File: src/rtl/uart_tx_ctrl_pkg.sv
// Shared UART TX definitions: FSM state encoding, default frame/baud constants
// and parity mode values, also used by the receive side.
package uart_tx_ctrl_pkg;

    typedef enum logic [2:0] {
        ST_IDLE   = 3'd0,
        ST_START  = 3'd1,
        ST_DATA   = 3'd2,
        ST_PARITY = 3'd3,
        ST_STOP   = 3'd4
    } tx_state_e;

    localparam int DEF_CLKS_PER_BIT = 868;   // 100 MHz / 115200 baud
    localparam int DEF_DATA_W       = 8;
    localparam int DEF_STOP_BITS    = 1;
    localparam int PARITY_MODE_EVEN = 0;
    localparam int PARITY_MODE_ODD  = 1;

    // Counter width able to hold 0..n-1, never narrower than one bit.
    function automatic int cnt_w(input int n);
        return (n > 1) ? $clog2(n) : 1;
    endfunction

endpackage

File: src/rtl/uart_tx_ctrl_if.sv
// Byte handshake between the TX byte source (FIFO/CPU) and the TX controller.
interface uart_tx_ctrl_if
    import uart_tx_ctrl_pkg::*;
#(
    parameter int DATA_W = DEF_DATA_W
);
    logic              tx_valid;
    logic [DATA_W-1:0] tx_data;
    logic              tx_ready;

    modport master (output tx_valid, output tx_data, input tx_ready);
    modport slave  (input tx_valid, input tx_data, output tx_ready);
endinterface

File: src/rtl/uart_tx_ctrl_baud_gen.sv
// Baud counter: tick is high in the last clock of every bit period; clr restarts the period.
module uart_tx_ctrl_baud_gen
    import uart_tx_ctrl_pkg::*;
#(
    parameter int CLKS_PER_BIT = DEF_CLKS_PER_BIT
)
(
    input  logic clk,
    input  logic rst,
    input  logic clr,
    output logic tick
);
    localparam int            CW   = cnt_w(CLKS_PER_BIT);
    localparam logic [CW-1:0] LAST = CW'(CLKS_PER_BIT - 1);

    logic [CW-1:0] cnt;

    assign tick = (cnt == LAST);

    always_ff @(posedge clk or posedge rst) begin
        if (rst)
            cnt <= '0;
        else if (clr || tick)
            cnt <= '0;
        else
            cnt <= cnt + 1'b1;
    end
endmodule

File: src/rtl/uart_tx_ctrl.sv
// UART transmit sequencer: accepts a byte, loads the external PISO and frames
// start / data (LSB first) / optional parity / stop bits onto txd.
module uart_tx_ctrl
    import uart_tx_ctrl_pkg::*;
#(
    parameter int CLKS_PER_BIT = DEF_CLKS_PER_BIT,
    parameter int DATA_W       = DEF_DATA_W,
    parameter int PARITY_EN    = 0,
    parameter int PARITY_ODD   = PARITY_MODE_EVEN,
    parameter int STOP_BITS    = DEF_STOP_BITS
)
(
    input  logic              clk,
    input  logic              rst,
    uart_tx_ctrl_if.slave     tx,
    output logic              piso_load,
    output logic [DATA_W-1:0] piso_data,
    output logic              piso_shift,
    input  logic              piso_bit,
    output logic              txd,
    output logic              busy,
    output logic              frame_done
);
    localparam int            BW        = cnt_w(DATA_W);
    localparam logic [BW-1:0] LAST_DATA = BW'(DATA_W - 1);
    localparam logic [BW-1:0] LAST_STOP = BW'(STOP_BITS - 1);

    tx_state_e     state;
    logic [BW-1:0] bit_cnt;
    logic          parity;
    logic          accept;
    logic          tick;

    assign accept     = (state == ST_IDLE) && tx.tx_valid;
    assign piso_shift = (state == ST_DATA) && tick;

    uart_tx_ctrl_baud_gen #(.CLKS_PER_BIT(CLKS_PER_BIT)) u_baud (
        .clk  (clk),
        .rst  (rst),
        .clr  (accept),
        .tick (tick)
    );

    // NOTE: sequential state uses non-blocking assignments so every register
    // samples the pre-edge values of the others, whatever the statement order.
    always_ff @(posedge clk or posedge rst) begin
        if (rst) begin
            state       <= ST_IDLE;
            bit_cnt     <= '0;
            parity      <= 1'b0;
            piso_data   <= '0;
            piso_load   <= 1'b0;
            busy        <= 1'b0;
            frame_done  <= 1'b0;
            tx.tx_ready <= 1'b1;
        end else begin
            piso_load  <= 1'b0;
            frame_done <= 1'b0;
            case (state)
                ST_IDLE: begin
                    if (tx.tx_valid) begin
                        piso_data   <= tx.tx_data;
                        parity      <= (^tx.tx_data) ^ (PARITY_ODD != 0);
                        piso_load   <= 1'b1;
                        bit_cnt     <= '0;
                        busy        <= 1'b1;
                        tx.tx_ready <= 1'b0;
                        state       <= ST_START;
                    end
                end
                ST_START: begin
                    if (tick)
                        state <= ST_DATA;
                end
                ST_DATA: begin
                    if (tick) begin
                        if (bit_cnt == LAST_DATA) begin
                            bit_cnt <= '0;
                            state   <= (PARITY_EN != 0) ? ST_PARITY : ST_STOP;
                        end else begin
                            bit_cnt <= bit_cnt + 1'b1;
                        end
                    end
                end
                ST_PARITY: begin
                    if (tick)
                        state <= ST_STOP;
                end
                ST_STOP: begin
                    if (tick) begin
                        if (bit_cnt == LAST_STOP) begin
                            bit_cnt     <= '0;
                            busy        <= 1'b0;
                            frame_done  <= 1'b1;
                            tx.tx_ready <= 1'b1;
                            state       <= ST_IDLE;
                        end else begin
                            bit_cnt <= bit_cnt + 1'b1;
                        end
                    end
                end
                default: state <= ST_IDLE;
            endcase
        end
    end

    // The line depends on registered state only, never on tx_valid/tx_data.
    always_comb begin
        // NOTE: default assignment first, so no path leaves txd unassigned and no latch is inferred.
        txd = 1'b1;
        case (state)
            ST_START:  txd = 1'b0;
            ST_DATA:   txd = piso_bit;
            ST_PARITY: txd = parity;
            default:   txd = 1'b1;
        endcase
    end
endmodule
File: src/flat_wrapper.sv
// flat-port wrapper written by rule: the top's interface ports become plain ports
module uart_tx_ctrl_flat import uart_tx_ctrl_pkg::*;
#(
    parameter int CLKS_PER_BIT = DEF_CLKS_PER_BIT,
    parameter int DATA_W       = DEF_DATA_W,
    parameter int PARITY_EN    = 0,
    parameter int PARITY_ODD   = PARITY_MODE_EVEN,
    parameter int STOP_BITS    = DEF_STOP_BITS
)
  (clk, rst, piso_load, piso_data, piso_shift, piso_bit, txd, busy, frame_done, tx_tx_valid, tx_tx_data, tx_tx_ready);
  uart_tx_ctrl_if #(.DATA_W(DATA_W)) tx_i ();
  input  logic clk;
  input  logic rst;
  output logic piso_load;
  output logic [DATA_W-1:0] piso_data;
  output logic piso_shift;
  input  logic piso_bit;
  output logic txd;
  output logic busy;
  output logic frame_done;
  input wire logic [$bits(tx_i.tx_valid)-1:0] tx_tx_valid;
  input wire logic [$bits(tx_i.tx_data)-1:0] tx_tx_data;
  output wire logic [$bits(tx_i.tx_ready)-1:0] tx_tx_ready;
  assign tx_i.tx_valid = tx_tx_valid;
  assign tx_i.tx_data = tx_tx_data;
  assign tx_tx_ready = tx_i.tx_ready;
  uart_tx_ctrl #(.CLKS_PER_BIT(CLKS_PER_BIT), .DATA_W(DATA_W), .PARITY_EN(PARITY_EN), .PARITY_ODD(PARITY_ODD), .STOP_BITS(STOP_BITS)) u_core (.clk(clk), .rst(rst), .tx(tx_i), .piso_load(piso_load), .piso_data(piso_data), .piso_shift(piso_shift), .piso_bit(piso_bit), .txd(txd), .busy(busy), .frame_done(frame_done));
endmodule
File: config.mk
export PLATFORM = ihp-sg13g2
export DESIGN_NAME = uart_tx_ctrl_flat
export DESIGN_NICKNAME = d
export VERILOG_FILES = /design/src/rtl/uart_tx_ctrl_pkg.sv /design/src/rtl/uart_tx_ctrl_if.sv /design/src/rtl/uart_tx_ctrl_baud_gen.sv /design/src/rtl/uart_tx_ctrl.sv /design/src/flat_wrapper.sv
export SDC_FILE = /design/constraint.sdc
export NUM_CORES = 1
export LEC_CHECK = 0
export BUFFER_PORTS_ARGS = -buffer_cell sg13g2_buf_2
export CAP_MARGIN = 20
export CORE_MARGIN = 20
export CORE_UTILIZATION = 55
export DETAILED_ROUTE_END_ITERATION = 8
export GPL_TIMING_DRIVEN = 0
export PLACE_DENSITY_LB_ADDON = 0.25
export SLEW_MARGIN = 20
export SYNTH_ARGS = -nofsm -noshare
export SYNTH_HDL_FRONTEND = slang
export SYNTH_SLANG_ARGS = --single-unit
File: constraint.sdc
create_clock -name clk -period 1.3 [get_ports clk]
set_input_delay 0.065 -clock clk [delete_from_list [all_inputs] [get_ports clk]]
set_output_delay 0.065 -clock clk [all_outputs]
set_load 0.1 [all_outputs]
File: ihp-sg13g2_excerpts/config.mk
# Excerpt of ihp-sg13g2/config.mk
# The design's config.mk overrides what is set with ?=.
export DONT_USE_CELLS += \
sg13g2_lgcp_1 \
sg13g2_sighold \
sg13g2_slgcp_1 \
sg13g2_dfrbp_2
export CORE_MARGIN ?= 17.5
export PLACE_DENSITY ?= 0.65
export MIN_ROUTING_LAYER    ?= Metal2
export MAX_ROUTING_LAYER    ?= Metal5
File: ihp-sg13g2_excerpts/tech.lef
# Excerpt of ihp-sg13g2/lef/sg13g2_tech.lef
LAYER Metal2
  TYPE ROUTING ;
  DIRECTION VERTICAL ;
  PITCH 0.48 ;
  WIDTH 0.20 ;
END Metal2
LAYER Metal3
  TYPE ROUTING ;
  DIRECTION HORIZONTAL ;
  PITCH 0.42 ;
  WIDTH 0.20 ;
END Metal3
LAYER Metal4
  TYPE ROUTING ;
  DIRECTION VERTICAL ;
  PITCH 0.48 ;
  WIDTH 0.20 ;
END Metal4
LAYER Metal5
  TYPE ROUTING ;
  DIRECTION HORIZONTAL ;
  PITCH 0.42 ;
  WIDTH 0.20 ;
END Metal5
# Excerpt of ihp-sg13g2/lef/sg13g2_stdcell.lef
SITE CoreSite
  CLASS CORE ;
  SIZE 0.48 BY 3.78 ;
END CoreSite
File: ihp-sg13g2_excerpts/setRC.tcl
# Excerpt of ihp-sg13g2/setRC.tcl
# kohm/um and pF/um, for estimates until the routed wires are extracted.
set_layer_rc -layer Metal2 -resistance 2.53519E-03 -capacitance 1.69121E-04
set_layer_rc -layer Metal3 -resistance 1.54329E-03 -capacitance 1.82832E-04
set_layer_rc -layer Metal4 -resistance 6.31424E-04 -capacitance 1.66454E-04
set_layer_rc -layer Metal5 -resistance 6.84051E-04 -capacitance 8.57431E-05
set_wire_rc -signal -resistance 2.07259E-03 -capacitance 1.73072E-04
set_wire_rc -clock -resistance 2.48603E-03 -capacitance 1.44812E-04
File: ihp-sg13g2_excerpts/cells.lib
/* Parts of the Liberty data used for synthesis and timing (excerpt, values as in the source). It
   holds, for a selection of cell families, the type with the most total area after synthesis of the
   first run. It also covers part of the worst setup path after layout of the first run. Some of
   that path's arcs have their delay table, in full. Other cells, attributes and tables are omitted.
   */
/* ihp-sg13g2/lib/sg13g2_stdcell_typ_1p20V_25C.lib */
library (sg13g2_stdcell_typ_1p20V_25C) {
  delay_model : table_lookup;
  capacitive_load_unit (1,pf);
  leakage_power_unit : "1pW";
  time_unit : "1ns";
  voltage_unit : "1V";
  nom_temperature : 25;
  nom_voltage : 1.2;
  operating_conditions (sg13g2_stdcell_typ_1p20V_25C) {
    process : 1;
    temperature : 25;
    voltage : 1.2;
  }
  lu_table_template (TIMING_DELAY_7x7ds1) {
    variable_1 : input_net_transition;
    variable_2 : total_output_net_capacitance;
  }
  cell (sg13g2_and2_1) {
    area : 9.072;
    pin (X) {
      direction : "output";
      function : "(A*B)";
      timing () {
        related_pin : "B";
        timing_sense : positive_unate;
        timing_type : combinational;
        cell_rise (TIMING_DELAY_7x7ds1) {
          index_1 ("0.0186, 0.0966, 0.174, 0.3294, 0.6408, 1.263, 2.5074");
          index_2 ("0.001, 0.0234, 0.039, 0.0648, 0.108, 0.18, 0.3");
          values ( \
            "0.0708644, 0.139707, 0.183297, 0.254913, 0.374553, 0.573992, 0.906072", \
            "0.101782, 0.171414, 0.21506, 0.286705, 0.406499, 0.60576, 0.938076", \
            "0.12286, 0.19369, 0.237393, 0.309169, 0.428788, 0.628273, 0.960245", \
            "0.153264, 0.226618, 0.270243, 0.341977, 0.461873, 0.661303, 0.993491", \
            "0.194895, 0.275986, 0.319144, 0.390797, 0.510158, 0.709518, 1.04161", \
            "0.249501, 0.343695, 0.388548, 0.460117, 0.57928, 0.778562, 1.11102", \
            "0.321032, 0.436225, 0.485923, 0.559083, 0.679413, 0.879465, 1.2122" \
          );
        }
      }
    }
    pin (A) {
      direction : "input";
      capacitance : 0.00254256;
    }
    pin (B) {
      direction : "input";
      capacitance : 0.00253612;
    }
  }
  cell (sg13g2_buf_1) {
    area : 7.2576;
    pin (X) {
      direction : "output";
      function : "A";
      timing () {
        related_pin : "A";
        timing_sense : positive_unate;
        timing_type : combinational;
        cell_rise (TIMING_DELAY_7x7ds1) {
          index_1 ("0.0186, 0.0966, 0.174, 0.3294, 0.6408, 1.263, 2.5074");
          index_2 ("0.001, 0.0234, 0.039, 0.0648, 0.108, 0.18, 0.3");
          values ( \
            "0.0497009, 0.115315, 0.158891, 0.230819, 0.350969, 0.551218, 0.884669", \
            "0.0829743, 0.149228, 0.192875, 0.26469, 0.385024, 0.585176, 0.91895", \
            "0.103788, 0.170779, 0.214343, 0.286279, 0.406452, 0.606907, 0.940268", \
            "0.132908, 0.202704, 0.246186, 0.317797, 0.437829, 0.63809, 0.971759", \
            "0.172056, 0.249008, 0.292117, 0.363637, 0.483223, 0.683356, 1.01661", \
            "0.224761, 0.315172, 0.358203, 0.429152, 0.5489, 0.747993, 1.08054", \
            "0.295565, 0.406667, 0.45348, 0.525325, 0.64542, 0.845755, 1.1786" \
          );
        }
      }
    }
    pin (A) {
      direction : "input";
      capacitance : 0.00226339;
    }
  }
  cell (sg13g2_dfrbpq_1) {
    area : 48.9888;
    cell_leakage_power : 510.516;
    pin (Q) {
      direction : "output";
      function : "IQ";
      timing () {
        related_pin : "CLK";
        timing_sense : non_unate;
        timing_type : rising_edge;
        cell_rise (TIMING_DELAY_7x7ds1) {
          index_1 ("0.0186, 0.0966, 0.174, 0.3294, 0.6408, 1.263, 2.5074");
          index_2 ("0.001, 0.0234, 0.039, 0.0648, 0.108, 0.18, 0.3");
          values ( \
            "0.156312, 0.221556, 0.264872, 0.336742, 0.456284, 0.655461, 0.98727", \
            "0.193883, 0.259702, 0.303134, 0.374646, 0.494267, 0.693571, 1.02603", \
            "0.219552, 0.28525, 0.328671, 0.400172, 0.519756, 0.718981, 1.05283", \
            "0.258003, 0.323679, 0.367198, 0.438686, 0.558207, 0.75734, 1.0894", \
            "0.313349, 0.378983, 0.422406, 0.494019, 0.613563, 0.812697, 1.14462", \
            "0.389671, 0.455303, 0.498808, 0.570266, 0.689911, 0.889149, 1.22102", \
            "0.492522, 0.55849, 0.601935, 0.673454, 0.793027, 0.992345, 1.32417" \
          );
        }
      }
    }
    pin (CLK) {
      direction : "input";
      capacitance : 0.00276968;
    }
    pin (D) {
      direction : "input";
      capacitance : 0.00141962;
    }
    pin (RESET_B) {
      direction : "input";
      capacitance : 0.00508666;
    }
    ff (IQ,IQN) {
      clear : "RESET_B'";
      clocked_on : "CLK";
      next_state : "D";
    }
  }
  cell (sg13g2_mux2_1) {
    area : 18.144;
    cell_leakage_power : 246.339;
    pin (X) {
      direction : "output";
      function : "(!S*A0)+(S*A1)";
    }
    pin (A0) {
      direction : "input";
      capacitance : 0.00278055;
    }
    pin (A1) {
      direction : "input";
      capacitance : 0.00288461;
    }
    pin (S) {
      direction : "input";
      capacitance : 0.00505031;
    }
  }
  cell (sg13g2_nand3_1) {
    area : 9.072;
    cell_leakage_power : 87.1848;
    pin (Y) {
      direction : "output";
      function : "!(A*B*C)";
    }
    pin (A) {
      direction : "input";
      capacitance : 0.00287977;
    }
    pin (B) {
      direction : "input";
      capacitance : 0.00300949;
    }
    pin (C) {
      direction : "input";
      capacitance : 0.00297917;
    }
  }
  cell (sg13g2_nor2_1) {
    area : 7.2576;
    cell_leakage_power : 82.9235;
    pin (Y) {
      direction : "output";
      function : "!(A+B)";
    }
    pin (A) {
      direction : "input";
      capacitance : 0.00304068;
    }
    pin (B) {
      direction : "input";
      capacitance : 0.00291906;
    }
  }
  cell (sg13g2_xnor2_1) {
    area : 14.5152;
    cell_leakage_power : 194.767;
    pin (Y) {
      direction : "output";
      function : "!(A^B)";
    }
    pin (A) {
      direction : "input";
      capacitance : 0.00562179;
    }
    pin (B) {
      direction : "input";
      capacitance : 0.00508831;
    }
  }
}
* Word-level counts from Yosys, hierarchy flattened
Cells that the tools add are included.
Storage, ports and cells: bits in registers 29, input port bits 12, output and inout port bits 14, word-level logic and storage cells 65
Cells by class: add/subtract/negate cells 2, eq/ne operators 13, muxes and demuxes 29, reductions and logical operators 12
Operator list (count):
- $mux 3 | 12
- $pmux 3 s5 | 1
- $mux 1 | 11
- $add 10x1->10 const B | 1
- $eq 10x10->1 const B | 1
- $mux 10 | 1
- $ne 2x1->1 const B | 5
- $pmux 3 s3 | 1
- $reduce_and 4->1 | 2
- $reduce_xor 8->1 | 1
- $reduce_and 7->1 | 1
- $eq 3x2->1 const B | 2
- $eq 3x3->1 const B | 2
- $logic_not 3->1 | 2
- $ne 2x2->1 const B | 2
- $pmux 1 s2 | 2
- $add 3x1->3 const B | 1
- $eq 3x1->1 const B | 1
- $pmux 1 s3 | 1
- $reduce_bool 3->1 | 1
- $logic_and 1x1->1 | 2
- $reduce_and 2->1 | 1
- $reduce_bool 2->1 | 1
- $logic_or 1x1->1 | 1

* Logic depth before layout (Yosys ltp)
Gate-level depths: netlist of the first run.
depth after elaboration 4, gate-level depth with buffers 5, depth with buffers taken out 4

* Modules after synthesis
A second synthesis of the first run with hierarchy kept.
Unflattened totals: cells, all modules 148, area, all modules 2732.4 sq um
Modules (own cells, without submodules):
- uart_tx_ctrl | times used 1, cells an instance 93, area each 1770.8 sq um, seq. area each 930.8 sq um
- uart_tx_ctrl_baud_gen | times used 1, cells an instance 55, area each 961.6 sq um, seq. area each 489.9 sq um

* Worst setup path after synthesis of the first run
Ideal clock, no wire load.
path kind flip-flop to output port, start register u_core.u_baud.cnt[0], end output piso_shift, arrival time 1.570 ns, data required time 1.235 ns, path slack -0.335 ns, stages on the path, launching flop included 4, buffers on the path 0, path through dfrbpq_1 and4_1 nand4_1 nor3_1
On the way: longest elaborated chain between the ends 2
RTL lines:
- start, declared | line uart_tx_ctrl_baud_gen.sv:16 | logic [CW-1:0] cnt;
- start signal, assigned | line uart_tx_ctrl_baud_gen.sv:26 | cnt <= cnt + 1'b1;
- $eq 10x10->1 | line uart_tx_ctrl_baud_gen.sv:18 | assign tick = (cnt == LAST);
- $logic_and 1x1->1 | line uart_tx_ctrl.sv:35 | assign piso_shift = (state == ST_DATA) && tick;
- end, declared | line flat_wrapper.sv:16 | output logic piso_shift;
Every way passes these cells.

* Worst setup path after layout of the first run
start register u_core.u_baud.cnt[5], end register u_core.frame_done
On the way: longest elaborated chain between the ends 3
RTL lines:
- $eq 10x10->1 | line uart_tx_ctrl_baud_gen.sv:18
- $mux 1 | line uart_tx_ctrl.sv:90 | if (tick) begin
- $mux 1 | line uart_tx_ctrl.sv:59 | case (state)
- end signal, assigned | line uart_tx_ctrl.sv:54 | frame_done <= 1'b0;
- end signal, assigned | line uart_tx_ctrl.sv:58 | frame_done <= 1'b0;
- end signal, assigned | line uart_tx_ctrl.sv:94 | frame_done <= 1'b1;
- end, declared | line uart_tx_ctrl.sv:22 | output logic frame_done
Every way passes these cells. A chain may end at the register's enable or synchronous reset.

* The excerpt's cells in the synthesized netlist of the first run
Cells by type:
- dfrbpq_1 | count 29, area 1420.7 sq um
- mux2_1 | count 9, area 163.3 sq um
- xnor2_1 | count 10, area 145.2 sq um
- nor2_1 | count 14, area 101.6 sq um
- nand3_1 | count 10, area 90.7 sq um
- and2_1 | count 6, area 54.4 sq um
- buf_1 | count 1, area 7.3 sq um
- types not in the excerpt (22) | count 60, area 635.0 sq um
- total | count 139, area 2618.2 sq um

* Worst setup path after layout of the first run, arc by arc
Loads are pin plus wire capacitance. Wire resistance can move a delay away from a plain table lookup.
Launch: path kind flip-flop to flip-flop, launch clock arrival 0.2268 ns
Arc by arc:
- dfrbpq_1 | timing arc CLK->Q, transitions rise->rise, input wire delay 0.0000 ns, slew at the input 0.0472 ns, load capacitance 0.0192 pF, arc delay 0.2230 ns, arrival at the output 0.4498 ns
- and4_1 | timing arc C->X, transitions rise->rise, input wire delay 0.0002 ns, slew at the input 0.0854 ns, load capacitance 0.0092 pF, arc delay 0.1905 ns, arrival at the output 0.6406 ns
- and4_1 | timing arc B->X, transitions rise->rise, input wire delay 0.0001 ns, slew at the input 0.0610 ns, load capacitance 0.0093 pF, arc delay 0.1745 ns, arrival at the output 0.8152 ns
- buf_8 | timing arc A->X, transitions rise->rise, input wire delay 0.0000 ns, slew at the input 0.0612 ns, load capacitance 0.0117 pF, arc delay 0.0807 ns, arrival at the output 0.8959 ns
- buf_1 | timing arc A->X, transitions rise->rise, input wire delay 0.0001 ns, slew at the input 0.0214 ns, load capacitance 0.0334 pF, arc delay 0.1441 ns, arrival at the output 1.0401 ns
- and3_2 | timing arc B->X, transitions rise->rise, input wire delay 0.0002 ns, slew at the input 0.1416 ns, load capacitance 0.0154 pF, arc delay 0.1969 ns, arrival at the output 1.2372 ns
- and2_1 | timing arc B->X, transitions rise->rise, input wire delay 0.0001 ns, slew at the input 0.0570 ns, load capacitance 0.0030 pF, arc delay 0.0924 ns, arrival at the output 1.3297 ns
End of the path: arrival time 1.3298 ns, data required time 1.4170 ns, path slack 0.0872 ns

==> results list, run 1 <==
- Element type at the critical path start: flip-flop
- Cell internal power was estimated by the tool at 1.81 mW.
* Required time at the worst-slack endpoint: 1.42 ns
- Final period utilization: 0.933
- Category of the critical setup timing path: reg -> reg
* Antenna violations before repair: 0
* Static Leakage: 103 nW
* Hold-fix buffers at CTS: 0
* Routed wl Metal4: 69 um
- In the final layout, the share of cells above drive strength 1 is 0.254.
- Among all flip-flop cells after synthesis, the most frequent one is sg13g2_dfrbpq_1.
* Maximum clock rate: 825 MHz
- The number of hold-slack violations in the final timing report is 0.
- Die height: 109 um
- The floorplan step set the die width to 109 um.
- CTS built an H-tree with a depth of 3.
- RSZ-0062 raised after global routing: no
- The smallest clock period supported by the final layout is computed as 1.21 ns.
- Sequential cell area fraction in the yosys report: 0.543
* CP max FO: 8
- The tree is rooted in a sg13g2_buf_2.
- The analysis attributes to net switching a power of 773 uW.
* Hold worst-path end: u_core.piso_data[5]$_DFFE_PP0P_
* Max-Slew Margin vs Limit: 0.911
- Counting the fill cells in the layout gives 209.
- TritonCTS built the clock tree.
- Total grt overflow: 0
* Number of clock sinks seen by CTS: 29
* Number of placement rows: 17
- Cell depth of the worst min-delay path: 2
- For the pin with the worst max-slew slack, the measured transition is 0.224 ns.
* Most frequent cell after synthesis: sg13g2_dfrbpq_1
- Floorplan die area: 11900 um2
- Synthesized Nets: 151
- Across the placement rows, the number of tap cells is 0.
- Setup violations remaining at the end of the flow were counted as 0.
- Top cell type's share of synthesized area: 0.543
- After detailed routing, the number of remaining DRC violations is 0.
- The number of max-fanout violations in the final report came to 0.
- Slew Viols, Final: 0
- Final setup TNS: 0 ns
- Clock slew at the register clock pins of the worst setup and hold paths: 0.05 ns
- Flop and latch count out of synthesis: 29
- Worst min-delay path category: in -> reg
- IR analysis of the VDD net gives a maximum drop of 9.03 mV.
- Top post-synthesis cells by count: sg13g2_dfrbpq_1 (29), sg13g2_nor2_1 (14), sg13g2_nand3_1 (10), sg13g2_xnor2_1 (10)
- Dividing the detail-routed wire length by the instance count gives 23.0 um.
- Average footprint of a synthesized cell: 18.8 um2
- Clock group share of total power: 0.131
- Wire length reported by the detailed router: 4.26 mm
* Cell count of the worst reg-to-reg path: 6
* Metal2 wire length: 2.32 mm
* Total Routing Usage GR: 0.0546
* Via count of the first global-routing pass: 1173
* Cells taking the most area after synthesis: sg13g2_dfrbpq_1 (54%), sg13g2_mux2_1 (6.2%), sg13g2_xnor2_1 (5.5%), sg13g2_nor2_1 (3.9%), sg13g2_xor2_1 (3.9%)
- Drt first-iter violations: 37
- Of the total power, the share spent switching nets is 0.299.
* WP data arrival: 1.33 ns
* Number of distinct library cells after synthesis: 29
- The run finished with clean final reports.
- Via count of the routed design: 1093
- The first global-routing pass estimated 7.08 mm of wire.
- sg13g2_dfrbpq_1 takes more of the synthesized area than any other cell.
- Counting the buffers created by CTS gives 9.
- First-pass detailed-route iteration total: 4
- Total number of yosys warnings: 1
- Entering global routing, the biggest net connects 9 pins.
- Half-perimeter wire length of the detailed placement result: 3.29 mm
- STA classifies the critical path endpoint as a flip-flop.
- For this design the ratio of total power to cell area is 850 nW/um2.
* Initial core utilization: 0.594
* Endpoint of the worst register-to-register path: u_core.frame_done$_DFF_PP0_
* Launch point of the worst hold path: tx_tx_data[5]
- The startpoint identified for the worst register-to-register timing path is u_core.u_baud.cnt[5]$_DFF_PP0_.
* Area Growth Syn to Fin: 15.9%
* Combinational group share of total power: 0.259
- Clock latency on the worst-skew pair, taken at its later pin, is 0.23 ns.
- # diodes: 0
* Worst-case clock buffer depth: 2
* Hold WS: 0.0348 ns
- The total area inside the core boundary comes to 4410 um2.
- Setup slack on the worst reg-to-reg path comes out at 0.09 ns.
- Cell count after synthesis: 139
- At the end of the flow, the number of nets in the layout was 196.
- Routed wire length on Metal3: 1.87 mm
- Placer congestion estimate: 0.532
- Using the TritonRoute via totals, the vias-per-cell ratio works out to 5.91.
- After synthesis the cells add up to 2620 um2.
- Across the run, the number of max-cap violations was 0.
- In this run the remaining antenna-violating nets after routing total 0.
- During I/O placement, the number of pins put on the boundary was 26.
- Total of buffers placed on input and output ports: 25
- The clock arrives with 0.00526 ns of skew.
- Sequential group share of total power: 0.610
[routing by layer]
metal   share of wire  track usage  vias to the layer above
Metal1              -            -                      586
Metal2           0.55        0.138                      490
Metal3           0.44       0.0866                       17
Metal4          0.016            0                        0
Metal5              0            0                        -
[critical path: stages, from the launching register on]
cell             delay, ns
sg13g2_dfrbpq_1       0.22
sg13g2_and4_1         0.19
sg13g2_and4_1         0.17
sg13g2_buf_8          0.08
sg13g2_buf_1          0.14
sg13g2_and3_2         0.20
sg13g2_and2_1         0.09
[area by class of cell]
type,count,area (um2),share of cell area
Inverter,9,50.8,0.0167
Clock inverter,3,16.3,0.00538
Clock buffer,9,81.6,0.0269
Multi-Input combinational cell,97,1100,0.363
Buffer,4,54.4,0.0179
Timing Repair Buffer,34,308,0.102
Sequential cell,29,1420,0.469
[placed cells by master, fill, tap and decap left out, types with 3 or more instances in the layout]
cell,count
sg13g2_mux2_1,9
sg13g2_dfrbpq_1,28
sg13g2_buf_2,35
sg13g2_nand3_1,10
sg13g2_nor2_1,14
sg13g2_nand2_1,4
sg13g2_and4_1,3
sg13g2_xnor2_1,10
sg13g2_o21ai_1,7
sg13g2_buf_1,9
sg13g2_inv_1,11
sg13g2_a21oi_1,5
sg13g2_xor2_1,7
sg13g2_and2_1,6
[power groups by stage]
stage	combinational, mW	clock (mW)	sequential, mW
2_1_floorplan	0.211	0	1.89
4_1_cts	0.671	0.352	1.57
5_1_grt	0.706	0.399	1.60
3_3_place_gp	0.655	0	1.58
3_5_place_dp	0.671	0	1.59
6_report	0.668	0.338	1.57
[kinds of logic (layout without fill, tap and decap cells)]
logic type      count (synthesis)  after routing  share of synthesized area
simple gates                   56             56                      0.203
compound gates                 15             15                     0.0582
flops                          29             29                      0.543
xor+xnor                       17             17                     0.0942
buf+inv                        13             59                     0.0395
mux                             9              9                     0.0624
[flip-flops by register name, summed over array words and instances (netlist names)]
register,cells
u_core.bit_cnt,3
u_core.busy,1
u_core.frame_done,1
u_core.parity,1
u_core.piso_data,8
u_core.piso_load,1
u_core.state,3
u_core.tx.tx_ready,1
u_core.u_baud.cnt,10
[timing repair]
item | 4_1_cts | 5_1_grt
pin swaps | 1 | 0
setup buffers | 1 | 0
gates resized for setup | 0 | 5
endpoints found under the setup margin | 1 | 11
[per-stage QoR]
| step | util | worst slack, ns | cell area [um2] | power (mW) | cells |
|---|---|---|---|---|---|
| finish | 0.688 | 0.0872 | 3040 | 2.58 | 185 |
| CTS | 0.684 | 0.0386 | 3020 | 2.60 | 185 |
| global route | 0.688 | 0.0156 | 3040 | 2.70 | 185 |
| floorplan | - | 0.0705 | 2630 | 2.10 | 139 |
| detailed placement | 0.660 | 0.0616 | 2910 | 2.26 | 172 |
| global placement | 0.647 | 0.199 | 2850 | 2.24 | 164 |
[how the worst max path moves through the flow]
stage                                        start                              to  slack, ns  depth (start not counted)
detailed placement     u_core.state[2]$_DFFE_PP0P_  u_core.u_baud.cnt[7]$_DFF_PP0_       0.06                          6
CTS                 u_core.u_baud.cnt[0]$_DFF_PP0_                      piso_shift       0.04                          4
finish              u_core.u_baud.cnt[5]$_DFF_PP0_     u_core.frame_done$_DFF_PP0_       0.09                          6
floorplan           u_core.u_baud.cnt[0]$_DFF_PP0_                      piso_shift       0.07                          3
global placement    u_core.u_baud.cnt[0]$_DFF_PP0_                      piso_shift       0.20                          4
global route        u_core.u_baud.cnt[5]$_DFF_PP0_     u_core.frame_done$_DFF_PP0_       0.02                          6
Power figures use the tool's default switching activity.
==> inputs of run 2 (changes only) <==
REMOVE_ABC_BUFFERS = 1   (was not set)
==> results list, run 2 (synthesis gave the netlist of run 1 again) <==
- The setup-violating endpoint count in the final report is 0 (unchanged).
- The net count of the finished layout came to 193 (was 196).
- Average vias per placed instance: 6.08 (was 5.91)
- Slowest library cell on the worst path: sg13g2_dfrbpq_1 (unchanged)
- The routed wire length was 4.38 mm (was 4.26 mm).
- The post-placement cell count is 169 (was 172).
- The via count of the first global-routing pass came to 1139 (was 1173).
- Pwr Density: 863 nW/um2 (was 850 nW/um2)
- Via count of the routed design: 1106 (was 1093)
* First-pass detailed-route iteration total: 4 (unchanged)
* Total of buffers placed on input and output ports: 25 (unchanged)
- Transition time of the tightest slew-check pin: 0.224 ns (about the same)
- Result of the run: complete, no violations (unchanged)
* Number of fill cells: 228 (was 209)
* Worst Skew: 0.00922 ns (was 0.00526 ns)
- Half-perimeter wire length of the detailed placement result: 3.45 mm (was 3.29 mm)
- Area of the multi-input gates: 1100 um2 (unchanged)
* Total Routing Usage GR: 0.0549 (was 0.0546)
- The row count was 17 (unchanged).
- Maximum clock rate: 836 MHz (was 825 MHz)
- The number of hold-slack violations in the final timing report was 0 (unchanged).
* Number of flip-flops in the largest register: 10 (unchanged)
* Die height: 109 um (unchanged)
* Area Growth Syn to Fin: 14.1% (was 15.9%)
* Reg2reg setup slack: 0.10 ns (was 0.09 ns)
- The clock tree from TritonCTS is done (unchanged).
- The number of pins with negative max-slew slack in the final report was 0 (unchanged).
- CP max FO: 8 (unchanged)
- The worst min-delay path class is in -> reg (unchanged).
- Htree depth: 3 (unchanged)
- The pin count of the biggest net entering global routing came to 9 (unchanged).
- The insertion delay of the later-clocked pin in the worst-skew pair is 0.23 ns (about the same).
- The overall die area came to 11900 um2 (unchanged).
* # diodes: 0 (unchanged)
- Cell-by-cell listing of the critical path: inv_1 -> and3_2 -> buf_1 -> buf_2 -> mux2_1 (was and4_1 -> and4_1 -> buf_8 -> buf_1 -> and3_2 -> and2_1).
* Post-layout min period: 1.20 ns (was 1.21 ns)
- The endpoint class of the critical path was a flip-flop (unchanged).
- Leading cell type in the layout, fill and taps excluded: sg13g2_buf_2 (unchanged)
- Critical Path Max Stage Delay: 0.26 ns (was 0.22 ns)
- The average wire per cell in the routed design was 24.1 um (was 23.0 um).
* Total grt overflow: 0 (unchanged)
* Antenna violations before repair: 0 (unchanged)
* Number of routed nets with antenna violations: 0 (unchanged)
- The launching element type of the critical path was a flip-flop (unchanged).
* Number of clock sinks seen by CTS: 29 (unchanged)
- The worst setup slack after layout was 0.104 ns (was 0.0872 ns).
* Largest Register: u_core.u_baud.cnt (unchanged)
- The fraction of final layout cells sized beyond drive strength 1 came to 0.236 (was 0.254).
- Most used cells in the layout excluding fill and tap cells: sg13g2_buf_2 (35), sg13g2_dfrbpq_1 (29), sg13g2_nor2_1 (14) (was sg13g2_buf_2 (35), sg13g2_dfrbpq_1 (28), sg13g2_nor2_1 (14)).
- Placer congestion estimate: 0.528 (was 0.532)
- CTS Buf Count: 9 (unchanged)
- Drt first-iter violations: 56 (was 37)
* Placement-stage worst setup slack: 0.0620 ns (was 0.0616 ns)
* Number of DRC violations after detailed routing: 0 (unchanged)
* Overall power: 2.58 mW (about the same)
- The width of the die is 109 um (unchanged).
- The leakage component of the power was 103 nW (about the same).
* Initial core utilization: 0.594 (unchanged)
- Final period utilization: 0.920 (was 0.933)
* Number of well taps: 0 (unchanged)
* Worst-case clock buffer depth: 2 (unchanged)
- WP data arrival: 1.31 ns (was 1.33 ns)
* Clock slew at the register clock pins of the worst setup and hold paths: 0.06 ns (was 0.05 ns)
* Reg area: 1420 um2 (about the same)
- The placeable core area was 4410 um2 (unchanged).
* Worst voltage drop across the vdd grid: 5.96 mV (was 9.03 mV)
- Top Registers: u_core.u_baud.cnt (10), u_core.piso_data (8) (unchanged).
* Non-Filler Instances: 182 (was 185)
- Buffering stage count on the worst path with inverters included: 3 (was 2)
- I/O pin cnt: 26 (unchanged)
- Pins over their fanout limit: 0 (unchanged)
- The first-pass GRT wire length was 7.06 mm (was 7.08 mm).
- The headroom to the max-slew limit is 0.911 (about the same).
- The start-to-end type of the worst setup path was reg -> reg (unchanged).
- The family of cells with the greatest summed delay on the critical path is buffers and inverters (was simple AND/OR/NAND/NOR gates).
- The number of maximum-capacitance constraint violations came to 0 (unchanged).
- Required time at the worst-slack endpoint: 1.41 ns (was 1.42 ns)
- RSZ-0062 raised after global routing: no (unchanged).
- The library cell used as clock root buffer is sg13g2_buf_2 (unchanged).
==> run 2: cell type report <==
type                            instances  share of cell area
Clock buffer                            9              0.0273
Clock inverter                          3             0.00547
Multi-Input combinational cell         97               0.369
Sequential cell                        29               0.476
Inverter                                9              0.0164
Timing Repair Buffer                   35               0.106
==> run 2: timing repair <==
item                                    in CTS  in global routing
endpoints found under the setup margin       1                  9
setup buffers                                1                  0
gates resized for setup                      1                  4
pin swaps                                    1                  0
hold buffers                                 0                  0
==> run 2: routing by layer <==
layer   part of all wire  global-route usage  vias to the layer above  wire (um)
Metal1                 -                   -                      580          -
Metal2              0.55               0.148                      502       2430
Metal3              0.42              0.0806                       24       1860
Metal4             0.021                   0                        0         93
Metal5                 0                   0                        -          0
==> run 2: worst reg2reg max path, stage by stage, from the launching register on <==
cell and delay, ns:
sg13g2_dfrbpq_1 0.26, sg13g2_inv_1 0.14, sg13g2_and3_2 0.16, sg13g2_buf_1 0.17, sg13g2_buf_2 0.17, sg13g2_mux2_1 0.18
==> run 2: path summary, 6_finish.rpt <==
path | startpoint | to | cells after the start
worst min-delay path | tx_tx_data[5] | u_core.piso_data[5]$_DFFE_PP0P_ | 2
worst max-delay path | u_core.state[2]$_DFFE_PP0P_ | u_core.piso_data[2]$_DFFE_PP0P_ | 5
worst min register to register | u_core.parity$_DFFE_PP0P_ | u_core.parity$_DFFE_PP0P_ | 2
worst max register to register | u_core.state[2]$_DFFE_PP0P_ | u_core.piso_data[2]$_DFFE_PP0P_ | 5
max in group asynchronous | rst | u_core.piso_data[6]$_DFFE_PP0P_ | 5
min in group asynchronous | rst | u_core.state[0]$_DFFE_PP0P_ | 3
==> run 2: metrics by stage <==
step                      area, um2  utilization  TNS, ns  hold slack (ns)
final                          2990        0.677        0           0.0386
after global routing           2990        0.677        0           0.0126
after CTS                      2970        0.673        0           0.0306
after detailed placement       2860        0.647        0            0.272
after global placement         2790        0.633        0            0.266
after floorplan                2560            -   -0.335            0.194
==> run 2: power by group <==
group | switching (mW) | internal [mW]
sequential | 0.107 | 1.47
clock | 0.198 | 0.142
combinational | 0.470 | 0.194
total | 0.774 | 1.80
